===== src/rtl/difftest_sim_monitor_pkg.sv =====
// rtl/difftest_sim_monitor_pkg.sv - shared types and constants for the difftest simulation monitor
// Purpose: run-state and termination-cause encodings, exit/DPI result
// constants, and a helper that sizes core-index fields.
package difftest_sim_monitor_pkg;

  typedef enum logic [1:0] {
    ST_IDLE = 2'd0,
    ST_RUN  = 2'd1,
    ST_PASS = 2'd2,
    ST_FAIL = 2'd3
  } state_e;

  typedef enum logic [2:0] {
    CAUSE_NONE        = 3'd0,
    CAUSE_EXIT_OK     = 3'd1,
    CAUSE_EXIT_ERR    = 3'd2,
    CAUSE_MAX_CYCLES  = 3'd3,
    CAUSE_STUCK       = 3'd4,
    CAUSE_SIMV_FAIL   = 3'd5,
    CAUSE_SIMV_DONE   = 3'd6,
    CAUSE_INSTR_LIMIT = 3'd7
  } cause_e;

  localparam logic [63:0] EXIT_OK   = 64'hFFFF_FFFF_FFFF_FFFF;
  localparam logic [7:0]  SIMV_DONE = 8'h1;
  localparam logic [7:0]  SIMV_FAIL = 8'h2;

  // A single-core build still needs a one-bit core index field.
  function automatic int core_w(input int n);
    return (n > 1) ? $clog2(n) : 1;
  endfunction

endpackage


===== src/rtl/difftest_uart_fifo.sv =====
// rtl/difftest_uart_fifo.sv - synchronous FIFO for the monitor UART path
// Purpose: DEPTH-entry first-word-fall-through FIFO; a push while full is
// accepted when a pop happens on the same edge.
// Ports:
//   clock, reset         sole clock, synchronous active-high reset
//   push, push_data      write request and data
//   pop                  read request (ignored when empty)
//   pop_data             head entry, valid while !empty
//   full, empty          occupancy flags
module difftest_uart_fifo #(
  parameter int WIDTH = 8,
  parameter int DEPTH = 16
) (
  input  logic             clock,
  input  logic             reset,
  input  logic             push,
  input  logic [WIDTH-1:0] push_data,
  input  logic             pop,
  output logic [WIDTH-1:0] pop_data,
  output logic             full,
  output logic             empty
);

  localparam int AW = $clog2(DEPTH);

  logic [WIDTH-1:0] mem [DEPTH];
  logic [AW-1:0]    wr_ptr;
  logic [AW-1:0]    rd_ptr;
  logic [AW:0]      count;
  logic             do_push;
  logic             do_pop;

  assign empty    = (count == '0);
  assign full     = (count == (AW+1)'(DEPTH));
  assign do_pop   = pop && !empty;
  assign do_push  = push && (!full || do_pop);
  assign pop_data = mem[rd_ptr];

  always_ff @(posedge clock) begin
    if (do_push) begin
      mem[wr_ptr] <= push_data;
    end
  end

  always_ff @(posedge clock) begin
    if (reset) begin
      wr_ptr <= '0;
      rd_ptr <= '0;
      count  <= '0;
    end else begin
      if (do_push) begin
        wr_ptr <= wr_ptr + AW'(1);
      end
      if (do_pop) begin
        rd_ptr <= rd_ptr + AW'(1);
      end
      case ({do_push, do_pop})
        2'b10:   count <= count + (AW+1)'(1);
        2'b01:   count <= count - (AW+1)'(1);
        default: count <= count;
      endcase
    end
  end

endmodule


===== src/rtl/difftest_sim_monitor.sv =====
// rtl/difftest_sim_monitor.sv - multi-core difftest run/pass/fail monitor with UART aggregation
// Purpose: watches per-core step/exit/UART signals, runs cycle-limit and
// stuck detection, and holds a sticky IDLE/RUN/PASS/FAIL state for the
// simulation wrapper to poll.
// Optional feature macro: DIFFTEST_SIM_MONITOR_INSTR_LIMIT_EN adds
// max_instrs/n_instrs and an instruction-count PASS (cause 7).
// Ports:
//   clock, reset                     sole clock, synchronous active-high reset
//   step                             per-core committed instructions this cycle
//   exit_code                        per-core exit (0 run, all-ones ok, else error)
//   uart_valid, uart_ch              per-core UART bytes
//   max_cycles, stuck_limit          limits, 0 disables
//   simv_result                      DPI result (1 done, 2 fail)
//   uo_valid, uo_ready, uo_ch, uo_core  aggregated UART stream
//   state, cause, cause_core, err_code  sticky outcome
//   n_cycles, uart_drops, perf_dump  status counters and end pulse
module difftest_sim_monitor
  import difftest_sim_monitor_pkg::*;
#(
  parameter int  NUM_CORES  = 2,
  parameter int  STEP_W     = 8,
  parameter int  CNT_W      = 64,
  parameter int  UART_DEPTH = 16,
  localparam int CORE_W     = core_w(NUM_CORES)
) (
  input  logic                      clock,
  input  logic                      reset,
  input  logic [NUM_CORES*STEP_W-1:0] step,
  input  logic [NUM_CORES*64-1:0]   exit_code,
  input  logic [NUM_CORES-1:0]      uart_valid,
  input  logic [NUM_CORES*8-1:0]    uart_ch,
  input  logic [CNT_W-1:0]          max_cycles,
  input  logic [CNT_W-1:0]          stuck_limit,
  input  logic [7:0]                simv_result,
  output logic                      uo_valid,
  input  logic                      uo_ready,
  output logic [7:0]                uo_ch,
  output logic [CORE_W-1:0]         uo_core,
  output logic [1:0]                state,
  output logic [2:0]                cause,
  output logic [CORE_W-1:0]         cause_core,
  output logic [63:0]               err_code,
  output logic [CNT_W-1:0]          n_cycles,
  output logic [15:0]               uart_drops,
`ifdef DIFFTEST_SIM_MONITOR_INSTR_LIMIT_EN
  input  logic [CNT_W-1:0]          max_instrs,
  output logic [CNT_W-1:0]          n_instrs,
`endif
  output logic                      perf_dump
);

  state_e              state_q;
  cause_e              cause_q;
  logic [CNT_W-1:0]    stuck_timer [NUM_CORES];

  // ---------------- termination detection ----------------
  logic                exit_err_hit;
  logic [CORE_W-1:0]   exit_err_core;
  logic [63:0]         exit_err_code;
  logic                all_exit_ok;
  logic                stuck_hit;
  logic [CORE_W-1:0]   stuck_core;
  logic                max_cyc_hit;
  logic                instr_hit;

  // Descending scan so the lowest-index offender is the one left latched.
  always_comb begin
    exit_err_hit  = 1'b0;
    exit_err_core = '0;
    exit_err_code = '0;
    all_exit_ok   = 1'b1;
    stuck_hit     = 1'b0;
    stuck_core    = '0;
    for (int i = NUM_CORES - 1; i >= 0; i--) begin
      if (exit_code[i*64 +: 64] != 64'd0 && exit_code[i*64 +: 64] != EXIT_OK) begin
        exit_err_hit  = 1'b1;
        exit_err_core = CORE_W'(i);
        exit_err_code = exit_code[i*64 +: 64];
      end
      if (exit_code[i*64 +: 64] != EXIT_OK) begin
        all_exit_ok = 1'b0;
      end
      if (stuck_limit != '0 && stuck_timer[i] >= stuck_limit) begin
        stuck_hit  = 1'b1;
        stuck_core = CORE_W'(i);
      end
    end
  end

  assign max_cyc_hit = (max_cycles != '0) && (n_cycles >= max_cycles);

`ifdef DIFFTEST_SIM_MONITOR_INSTR_LIMIT_EN
  logic [STEP_W+4:0]   step_sum;
  logic [CNT_W:0]      instr_next;

  always_comb begin
    step_sum = '0;
    for (int i = 0; i < NUM_CORES; i++) begin
      step_sum = step_sum + (STEP_W+5)'(step[i*STEP_W +: STEP_W]);
    end
  end

  assign instr_next = {1'b0, n_instrs} + (CNT_W+1)'(step_sum);
  assign instr_hit  = (max_instrs != '0) && (n_instrs >= max_instrs);

  always_ff @(posedge clock) begin
    if (reset) begin
      n_instrs <= '0;
    end else if (state_q == ST_RUN) begin
      n_instrs <= instr_next[CNT_W] ? '1 : instr_next[CNT_W-1:0];
    end
  end
`else
  assign instr_hit = 1'b0;
`endif

  logic                term_hit;
  state_e              term_state;
  cause_e              term_cause;
  logic [CORE_W-1:0]   term_core;
  logic [63:0]         term_code;

  always_comb begin
    term_hit   = 1'b1;
    term_state = ST_FAIL;
    term_cause = CAUSE_NONE;
    term_core  = '0;
    term_code  = '0;
    if (exit_err_hit) begin
      term_cause = CAUSE_EXIT_ERR;
      term_core  = exit_err_core;
      term_code  = exit_err_code;
    end else if (simv_result == SIMV_FAIL) begin
      term_cause = CAUSE_SIMV_FAIL;
    end else if (stuck_hit) begin
      term_cause = CAUSE_STUCK;
      term_core  = stuck_core;
    end else if (max_cyc_hit) begin
      term_cause = CAUSE_MAX_CYCLES;
    end else if (all_exit_ok) begin
      term_state = ST_PASS;
      term_cause = CAUSE_EXIT_OK;
    end else if (instr_hit) begin
      term_state = ST_PASS;
      term_cause = CAUSE_INSTR_LIMIT;
    end else if (simv_result == SIMV_DONE) begin
      term_state = ST_PASS;
      term_cause = CAUSE_SIMV_DONE;
    end else begin
      term_hit   = 1'b0;
      term_state = ST_RUN;
    end
  end

  // ---------------- run state machine ----------------
  always_ff @(posedge clock) begin
    if (reset) begin
      state_q    <= ST_IDLE;
      cause_q    <= CAUSE_NONE;
      cause_core <= '0;
      err_code   <= '0;
      n_cycles   <= '0;
      perf_dump  <= 1'b0;
    end else begin
      perf_dump <= 1'b0;
      case (state_q)
        ST_IDLE: state_q <= ST_RUN;
        ST_RUN: begin
          if (n_cycles != '1) begin
            n_cycles <= n_cycles + CNT_W'(1);
          end
          if (term_hit) begin
            state_q    <= term_state;
            cause_q    <= term_cause;
            cause_core <= term_core;
            err_code   <= term_code;
            perf_dump  <= 1'b1;
          end
        end
        default: state_q <= state_q;
      endcase
    end
  end

  assign state = state_q;
  assign cause = cause_q;

  always_ff @(posedge clock) begin
    for (int i = 0; i < NUM_CORES; i++) begin
      if (reset) begin
        stuck_timer[i] <= '0;
      end else if (state_q == ST_RUN) begin
        if (step[i*STEP_W +: STEP_W] != '0) begin
          stuck_timer[i] <= '0;
        end else if (stuck_timer[i] != '1) begin
          stuck_timer[i] <= stuck_timer[i] + CNT_W'(1);
        end
      end
    end
  end

  // ---------------- UART aggregation ----------------
  logic [CORE_W-1:0]      rr_ptr;
  logic [2*NUM_CORES-1:0] valid_rot;
  logic                   grant_valid;
  logic [CORE_W-1:0]      grant_off;
  logic [CORE_W:0]        grant_sum;
  logic [CORE_W-1:0]      grant_core;
  logic [7:0]             grant_ch;
  logic [4:0]             n_valid;
  logic [4:0]             drop_cnt;
  logic [16:0]            drops_sum;
  logic                   fifo_full;
  logic                   fifo_empty;
  logic                   fifo_pop;
  logic                   push_accept;
  logic [CORE_W+7:0]      fifo_rd;

  // Rotating the doubled valid vector by rr_ptr puts the preferred core at
  // bit 0; the first set bit is the grant offset from the pointer.
  assign valid_rot = {uart_valid, uart_valid} >> rr_ptr;

  always_comb begin
    grant_valid = 1'b0;
    grant_off   = '0;
    for (int k = NUM_CORES - 1; k >= 0; k--) begin
      if (valid_rot[k]) begin
        grant_valid = 1'b1;
        grant_off   = CORE_W'(k);
      end
    end
  end

  assign grant_sum  = {1'b0, rr_ptr} + {1'b0, grant_off};
  assign grant_core = (grant_sum >= (CORE_W+1)'(NUM_CORES))
                    ? CORE_W'(grant_sum - (CORE_W+1)'(NUM_CORES))
                    : grant_sum[CORE_W-1:0];

  always_comb begin
    grant_ch = '0;
    n_valid  = '0;
    for (int k = 0; k < NUM_CORES; k++) begin
      if (CORE_W'(k) == grant_core) begin
        grant_ch = uart_ch[k*8 +: 8];
      end
      n_valid = n_valid + {4'd0, uart_valid[k]};
    end
  end

  assign fifo_pop    = uo_valid && uo_ready;
  assign push_accept = grant_valid && (!fifo_full || fifo_pop);
  // Every valid byte not actually written is a drop, granted or not.
  assign drop_cnt    = n_valid - {4'd0, push_accept};
  assign drops_sum   = {1'b0, uart_drops} + {12'd0, drop_cnt};

  always_ff @(posedge clock) begin
    if (reset) begin
      rr_ptr     <= '0;
      uart_drops <= '0;
    end else begin
      if (grant_valid) begin
        rr_ptr <= (grant_core == CORE_W'(NUM_CORES - 1)) ? '0 : grant_core + CORE_W'(1);
      end
      uart_drops <= drops_sum[16] ? 16'hFFFF : drops_sum[15:0];
    end
  end

  difftest_uart_fifo #(
    .WIDTH (CORE_W + 8),
    .DEPTH (UART_DEPTH)
  ) u_uart_fifo (
    .clock     (clock),
    .reset     (reset),
    .push      (grant_valid),
    .push_data ({grant_core, grant_ch}),
    .pop       (fifo_pop),
    .pop_data  (fifo_rd),
    .full      (fifo_full),
    .empty     (fifo_empty)
  );

  assign uo_valid = !fifo_empty;
  assign uo_core  = fifo_rd[CORE_W+7:8];
  assign uo_ch    = fifo_rd[7:0];

endmodule


===== config.mk =====
export PLATFORM = ihp-sg13g2
export DESIGN_NAME = difftest_sim_monitor
export DESIGN_NICKNAME = d
export VERILOG_FILES = /design/src/rtl/difftest_sim_monitor_pkg.sv /design/src/rtl/difftest_uart_fifo.sv /design/src/rtl/difftest_sim_monitor.sv
export SDC_FILE = /design/constraint.sdc
export NUM_CORES = 1
export LEC_CHECK = 0
export CAP_MARGIN = 20
export CORE_MARGIN = 20
export CORE_UTILIZATION = 45
export CTS_CLUSTER_SIZE = 7
export DETAILED_ROUTE_END_ITERATION = 10
export DONT_BUFFER_PORTS = 1
export PLACE_DENSITY = 0.68
export REMOVE_ABC_BUFFERS = 1
export SKIP_LAST_GASP = 1
export SYNTH_ARGS = -nofsm -noshare
export SYNTH_HDL_FRONTEND = slang
export SYNTH_SLANG_ARGS = --single-unit

===== constraint.sdc =====
create_clock -name clock -period 5.7 [get_ports clock]
set_input_delay 1.14 -clock clock [delete_from_list [all_inputs] [get_ports clock]]
set_output_delay 1.14 -clock clock [all_outputs]
set_load 0.05 [all_outputs]

==> reports/metrics.yaml, run 1 <==
clock_tree:
  cts_resized: 0
  cts_sinks: 441
  hold_buffers: 0
  clk_pin_slew_ns: 0.02
  clk_latency_ns: 0.33
  cts_tree: "built"
  cts_buffers: 80
  htree_levels: 4
  postCtsSetupBuffers: 0
  cts_root_buf: "buf_16"
  clock_tree.buffer_depth: 3
worst_setup_path:
  critical_path_arrival_ns: 4.79
  cp.buffers_inverters: 3
  crit_type: "primary input to register"
  cp_max_fo: 7
  worst_setup_path_end_kind: "register"
  cp_cell_sequence: "nor4_1 -> nand4_1 -> nor4_1 -> nor2_1 -> a221oi_1 -> nand4_1 -> o21ai_1 -> buf_2 -> buf_1 -> buf_1 -> nand2_1 -> o21ai_1"
  crit_family: "simple AND/OR/NAND/NOR gates"
  cp-start-kind: "primary input"
  cpMaxStageDelayCell: "nor4_1"
  critPathMaxStageDelay_ns: 0.83
  required_ns: 5.89
die:
  start_util_pct: 45.8
  ios: 462
  rows: 87
  die_area_um2: 140000
  core_um2: 110000
  die_y_um: 375
  tap_cells: 0
  die_w_um: 375
timing:
  rsz0062_at_grt: "no"
  fin_crit_ns: 4.60
  tns_ns: 0
  fin_ws_ns: 1.10
  setup_viol: 0
  skew_ns: 0.0154
  max_slew_margin_pct: 63.3
  timing.fmax_ghz: 0.217
  final.period_utilization_pct: 80.7
  maxSlewViolCount: 0
  finalHoldViolCount: 0
  tightestPinTransition_ns: 0.921
  drv_fanout: 1
route:
  dr.pass1.iters: 5
  first_iter_violations: 1471
  drc: 0
  wl_per_cell_um: 33.0
  wirelength_mm: 121
  vias_per_cell: 6.56
  ant_nets: 0
  vias: 24200
grt:
  grt_pass1_wl_mm: 179
  first_global_vias: 23600
  antenna_found_initial: 0
  grt_start_max_net_pins: 109
  overflow: 0
  track_usage_pct: 11.0
synthesis:
  synth_most_common_cell: "o21ai_1"
  avgSynthCellArea_um2: 14.6
  syn_area_um2: 50400
  ys_top_cells_by_count: "o21ai_1, dfrbpq_1, nand2_1"
  ys_warn_count: 1
  synth_top_area_share_pct: 42.9
  netlist_instances: 3439
  synth_seq_cells: 441
  seq_area_frac_synth_pct: 42.9
  yosysUniqueCellTypes: 37
  synth_flop_cell: "dfrbpq_1"
  yosysTopAreaCell: "dfrbpq_1"
  ys_top_cells_by_area: "dfrbpq_1, o21ai_1, nand2_1"
placed_design:
  hpwlAfterDp_mm: 98.9
  dp_cells: 3600
  finalWeightedCongestion: 0.605
  place_ws_ns: 0.628
  io_buffer_count: 0
pwr:
  p_sw_share_pct: 18.5
  clockPowerShare_pct: 36.7
  p_comb_share_pct: 7.5
  powerDensity_nw_per_um2: 153
  ir_worst_vdd_v: 0.00178
  seqPwrFrac_pct: 55.8
  internal-power_mw: 6.82
  p_switching_mw: 1.55
  p_leak_nw: 3690
  p_total_mw: 8.38
final_layout:
  nets: 3983
  area_growth_syn_to_layout_pct: 8.64
  fin_cells: 3681
  drive_above_1_share_pct: 2.58
  diodes: 0
worst_hold_path:
  hp-class: "register to register"
status:
  violations: "max-fanout violations"
  outcome: "finished with violations"
job:
  max-cap-violations: 0
[logic make-up after synthesis]
family	Yosys count	synth area share [%]
AO/OA/AOI/OAI	780	15.0
other	1	0.0144
multiplexers	46	3.44
AND/OR/NAND/NOR	1463	25.9
flip-flops	441	42.9
XOR/XNOR	141	4.06
buffers and inverters	567	8.70
[power by group through the flow]
stage,clock [mW],sequential (mW),combinational (mW)
detailed placement,0,4.71,0.627
finish,3.08,4.67,0.626
global route,3.22,4.69,0.700
CTS,3.11,4.68,0.631
floorplan,0,4.68,0.474
global placement,0,4.70,0.616
[state kept, by name (all words and copies together), names as in the netlist, named ones only]
register / flops
uart_drops: 16
u_uart_fifo.rd_ptr: 4
u_uart_fifo.mem: 144
u_uart_fifo.count: 5
err_code: 64
state: 2
perf_dump: 1
u_uart_fifo.wr_ptr: 4
n_cycles: 64
rr_ptr: 1
cause_core: 1
cause: 3
stuck_timer: 128
[worst reg2reg max path: stages (launching register included)]
cell	delay, ns
dfrbpq_1	0.25
and4_1	0.26
and4_1	0.27
nand4_1	0.42
nor4_1	0.41
and4_1	0.35
nor2b_1	0.20
nand2b_1	0.08
a21oi_1	0.38
buf_1	0.25
buf_1	0.21
buf_1	0.22
o21ai_1	0.11
o21ai_1	0.05
[final cells by class]
| cell class | count | area, um2 |
|---|---|---|
| clock buffer | 81 | 3670 |
| fill | 6334 | 55200 |
| inverter | 125 | 680 |
| multi-input combinational | 2430 | 24400 |
| sequential | 441 | 21600 |
| tie | 441 | 3200 |
| timing repair buffer | 163 | 1190 |
[per-stage QoR]
stage	hold WS [ns]	instance area, um2	util (%)
3_3_place_gp	0.270	51000	46.5
5_1_grt	0.296	54700	49.8
4_1_cts	0.282	54700	49.8
2_1_floorplan	0.262	49900	-
3_5_place_dp	0.276	51000	46.5
6_report	0.280	54700	49.8
[placed cells by master (no fill, tap or decap), types with 117 or more instances in the layout]
cell and count:
a21oi_1 145, nand2_1 382, nand4_1 117, nor2_1 222, buf_1 161, dfrbpq_1 441, inv_1 125, o21ai_1 481
nand3_1 123, nand2b_1 165, nor2b_1 121, tiehi 441
[worst paths after layout]
| kind | from | end | slack, ns | cells past startpoint |
|---|---|---|---|---|
| setup reg to reg | stuck_timer[0][0] | stuck_timer[0][5] | 2.10 | 13 |
| hold / removal | u_uart_fifo.mem[12][4] | u_uart_fifo.mem[12][4] | 0.28 | 2 |
| hold reg to reg | u_uart_fifo.mem[12][4] | u_uart_fifo.mem[12][4] | 0.28 | 2 |
| setup / recovery | max_cycles[56] | err_code[42] | 1.10 | 12 |
[routing by layer]
| metal | part of all wire, % | GRT usage (%) | wire, um | vias to the layer above |
|---|---|---|---|---|
| Metal1 | - | - | - | 12200 |
| Metal2 | 50 | 26.2 | 61000 | 11100 |
| Metal3 | 45 | 17.8 | 54000 | 811 |
| Metal4 | 4.9 | 0.613 | 5920 | 35 |
| Metal5 | 0.33 | 0.0937 | 398 | - |
(Power assumes the default switching activity.)
==> inputs of run 2 (changes only) <==
--- a/config.mk
+++ b/config.mk
@@ -5,6 +5,7 @@
 export SDC_FILE = /design/constraint.sdc
 export NUM_CORES = 1
 export LEC_CHECK = 0
+export ABC_AREA = 1
 export CAP_MARGIN = 20
 export CORE_MARGIN = 20
 export CORE_UTILIZATION = 45
==> constraint.sdc (replaced) <==
create_clock -name clock -period 4.6 [get_ports clock]
set_input_delay 0.92 -clock clock [delete_from_list [all_inputs] [get_ports clock]]
set_output_delay 0.92 -clock clock [all_outputs]
set_load 0.05 [all_outputs]
==> reports/metrics.yaml, run 2 <==
clock_tree:
  cts_tree: "built"  # unchanged
  htree_levels: 4  # unchanged
  cts_sinks: 441  # unchanged
  postCtsSetupBuffers: 0  # unchanged
  cts_resized: 0  # unchanged
  cts_root_buf: "buf_16"  # unchanged
  hold_buffers: 0  # unchanged
  cts_buffers: 80  # unchanged
  clock_tree.buffer_depth: 3  # unchanged
  clk_latency_ns: 0.33  # about the same
  clk_pin_slew_ns: 0.02  # about the same
placed_design:
  hpwlAfterDp_mm: 108  # was 98.9 mm
  finalWeightedCongestion: 0.571  # was 0.605
  io_buffer_count: 0  # unchanged
  dp_cells: 4313  # was 3600
timing:
  final.period_utilization_pct: 76.1
  timing.fmax_ghz: 0.286
  maxSlewViolCount: 0  # unchanged
  max_slew_margin_pct: 72.6  # was 63.3%
  skew_ns: 0.0182  # was 0.0154 ns
  fin_crit_ns: 3.50
  rsz0062_at_grt: "no"  # unchanged
  finalHoldViolCount: 0  # unchanged
  drv_fanout: 1  # unchanged
  tns_ns: 0  # unchanged
  setup_viol: 0  # unchanged
  tightestPinTransition_ns: 0.688  # was 0.921 ns
final_layout:
  multi_input_area_um2: 24600  # was 24400 um2
  nets: 4696  # was 3983
  layout_commonest_cell: "nand2_1"  # was o21ai_1
  drive_above_1_share_pct: 3.44  # was 2.58%
  final_util_pct: 50.3  # was 49.8%
  area_growth_syn_to_layout_pct: 10.4  # was 8.64%
  reg_top3: "u_uart_fifo.mem (144), stuck_timer (128)"  # unchanged
  largest_reg_flops: 144  # unchanged
  top_register: "u_uart_fifo.mem"  # unchanged
  seqCellArea_um2: 21600  # unchanged
  mostFrequentLayoutCells: "nand2_1, inv_1, nor2_1"  # was o21ai_1, dfrbpq_1, tiehi
  num-fill-cells: 6843  # was 6334
  diodes: 0  # unchanged
  fin_cells: 4394  # was 3681
worst_setup_path:
  cp_common_cell: "nor3_2"
  cp_cell_sequence: "nand3_1 -> nor3_2 -> nand4_1 -> nor3_2 -> nand3_1 -> nor3_2 -> nand4_1 -> buf_1 -> nor3_2 -> nand4_1 -> nor3_2 -> nand4_1 -> nand2_2 -> nand2_2 -> buf_1 -> buf_4 -> buf_1 -> o21ai_1"  # was nor4_1 -> nand4_1 -> nor4_1 -> nor2_1 -> a221oi_1 -> nand4_1 -> o21ai_1 -> buf_2 -> buf_1 -> buf_1 -> nand2_1 -> o21ai_1
  crit_type: "register to register"  # was primary input to register
  cp-start-kind: "register"  # was primary input
  worst_setup_path_end_kind: "register"  # unchanged
  critPathMaxStageDelay_ns: 0.25  # was 0.83 ns
  cp.buffers_inverters: 4  # was 3
  crit_family: "simple AND/OR/NAND/NOR gates"  # unchanged
  required_ns: 4.79  # was 5.89 ns
  critical_path_arrival_ns: 3.69  # was 4.79 ns
  cpMaxStageDelayCell: "nand4_1"  # was nor4_1
  cp_max_fo: 8  # was 7
route:
  ant_nets: 0  # unchanged
  vias_per_cell: 6.11  # was 6.56
  vias: 26800  # was 24200
  wl_per_cell_um: 29.5  # was 33.0 um
  drc: 0  # unchanged
  metal2Wirelength_mm: 64.2  # was 61.0 mm
  first_iter_violations: 2087  # was 1471
  route.metal4.wl_mm: 6.63  # was 5.92 mm
  dr_wl_metal3_mm: 58.7  # was 54.0 mm
  wirelength_mm: 130  # was 121 mm
  dr.pass1.iters: 5  # unchanged
synthesis:
  yosysUniqueCellTypes: 38  # was 37
  synth_top_area_share_pct: 41.4  # was 42.9%
  seq_area_frac_synth_pct: 41.4  # was 42.9%
  syn_area_um2: 52200  # was 50400 um2
  avgSynthCellArea_um2: 13.1  # was 14.6 um2
  ys_top_cells_by_count: "nand2_1, inv_1, nor2_1"  # was o21ai_1, dfrbpq_1, nand2_1
  ys_warn_count: 1  # unchanged
  synth_flop_cell: "dfrbpq_1"  # unchanged
  yosysTopAreaCell: "dfrbpq_1"  # unchanged
  netlist_instances: 3978  # was 3439
  synth_most_common_cell: "nand2_1"  # was o21ai_1
  synth_seq_cells: 441  # unchanged
  ys_top_cells_by_area: "dfrbpq_1, nand2_1, nor2_1"  # was dfrbpq_1, o21ai_1, nand2_1
grt:
  antenna_found_initial: 0  # unchanged
  grt_pass1_wl_mm: 188  # was 179 mm
  grt_start_max_net_pins: 71  # was 109
  first_global_vias: 25500  # was 23600
  track_usage_pct: 11.4  # was 11.0%
  overflow: 0  # unchanged
status:
  violations: "max-fanout violations"  # unchanged
  outcome: "finished with violations"  # unchanged
die:
  start_util_pct: 45.6  # was 45.8%
  rows: 89  # was 87
  die_area_um2: 145000  # was 140000 um2
  tap_cells: 0  # unchanged
  core_um2: 114000  # was 110000 um2
  die_w_um: 380  # was 375 um
  ios: 462  # unchanged
  die_y_um: 380  # was 375 um
pwr:
  p_leak_nw: 3760  # was 3690 nW
  powerDensity_nw_per_um2: 180  # was 153 nW/um2
  ir_worst_vdd_v: 0.00373  # was 0.00178 V
  p_total_mw: 10.3  # was 8.38 mW
job:
  max-cap-violations: 0  # unchanged
worst_hold_path:
  hp-class: "register to register"  # unchanged
run 2: cell types whose count changed after synthesis, sizes merged, moves of 87 or more:
cell    delta
nand2b   -122
nor2     +236
o21ai    -237
nor2b     -87
inv      +410
buf      -130
nand2    +260
nor3      +95
nand3    +195
run 2: path summary, 6_finish.rpt:
| check | slack, ns | cells past startpoint | endpoint | startpoint |
|---|---|---|---|---|
| max | 1.10 | 18 | stuck_timer[1][29] | stuck_timer[1][1] |
| min | 0.29 | 2 | u_uart_fifo.mem[4][3] | u_uart_fifo.mem[4][3] |
| max reg2reg | 1.10 | 18 | stuck_timer[1][29] | stuck_timer[1][1] |
| min reg2reg | 0.29 | 2 | u_uart_fifo.mem[4][3] | u_uart_fifo.mem[4][3] |
run 2: cell families (layout without fill, tap and decap cells):
logic type      Yosys count  in the layout  synth area share (%)
xor+xnor                 85             85                  2.37
simple gates           1936           1936                  31.6
compound gates          612            612                  11.3
mux                      56             56                  1.95
buf+inv                 847            823                  11.3
flops                   441            441                  41.4
other cells               1            441                0.0139
run 2: final cells by class:
cell class,count,area share [%]
inverter,535,5.10
timing repair buffer,207,2.63
sequential,441,37.5
multi-input combinational,2689,42.8
clock buffer,81,6.38
tie,441,5.56
run 2: routing by layer:
metal	share of wire (%)	track usage (%)
Metal5	0.11	0
Metal4	5.1	0.323
Metal3	45	18.8
Metal2	50	27.2
run 2: where the power goes:
part / switching (mW) / internal (mW) / total (mW)
sequential: 0.209 / 5.48 / 5.69
combinational: 0.562 / 0.266 / 0.829
clock: 1.27 / 2.56 / 3.82
run 2: worst register-to-register path, delay by kind of cell (launching register included):
kind | cells | stage delay (ns)
flops | 1 | 0.21
simple gates | 13 | 2.34
buf+inv | 4 | 0.69
compound gates | 1 | 0.12
run 2: metrics by stage:
step / hold slack [ns] / cell area [um2] / worst slack (ns)
2_1_floorplan: 0.259 / 52400 / 0.0493
3_3_place_gp: 0.273 / 53900 / 0.656
3_5_place_dp: 0.283 / 53900 / 0.711
4_1_cts: 0.291 / 57600 / 1.11
5_1_grt: 0.292 / 57600 / 0.732
6_report: 0.289 / 57600 / 1.10
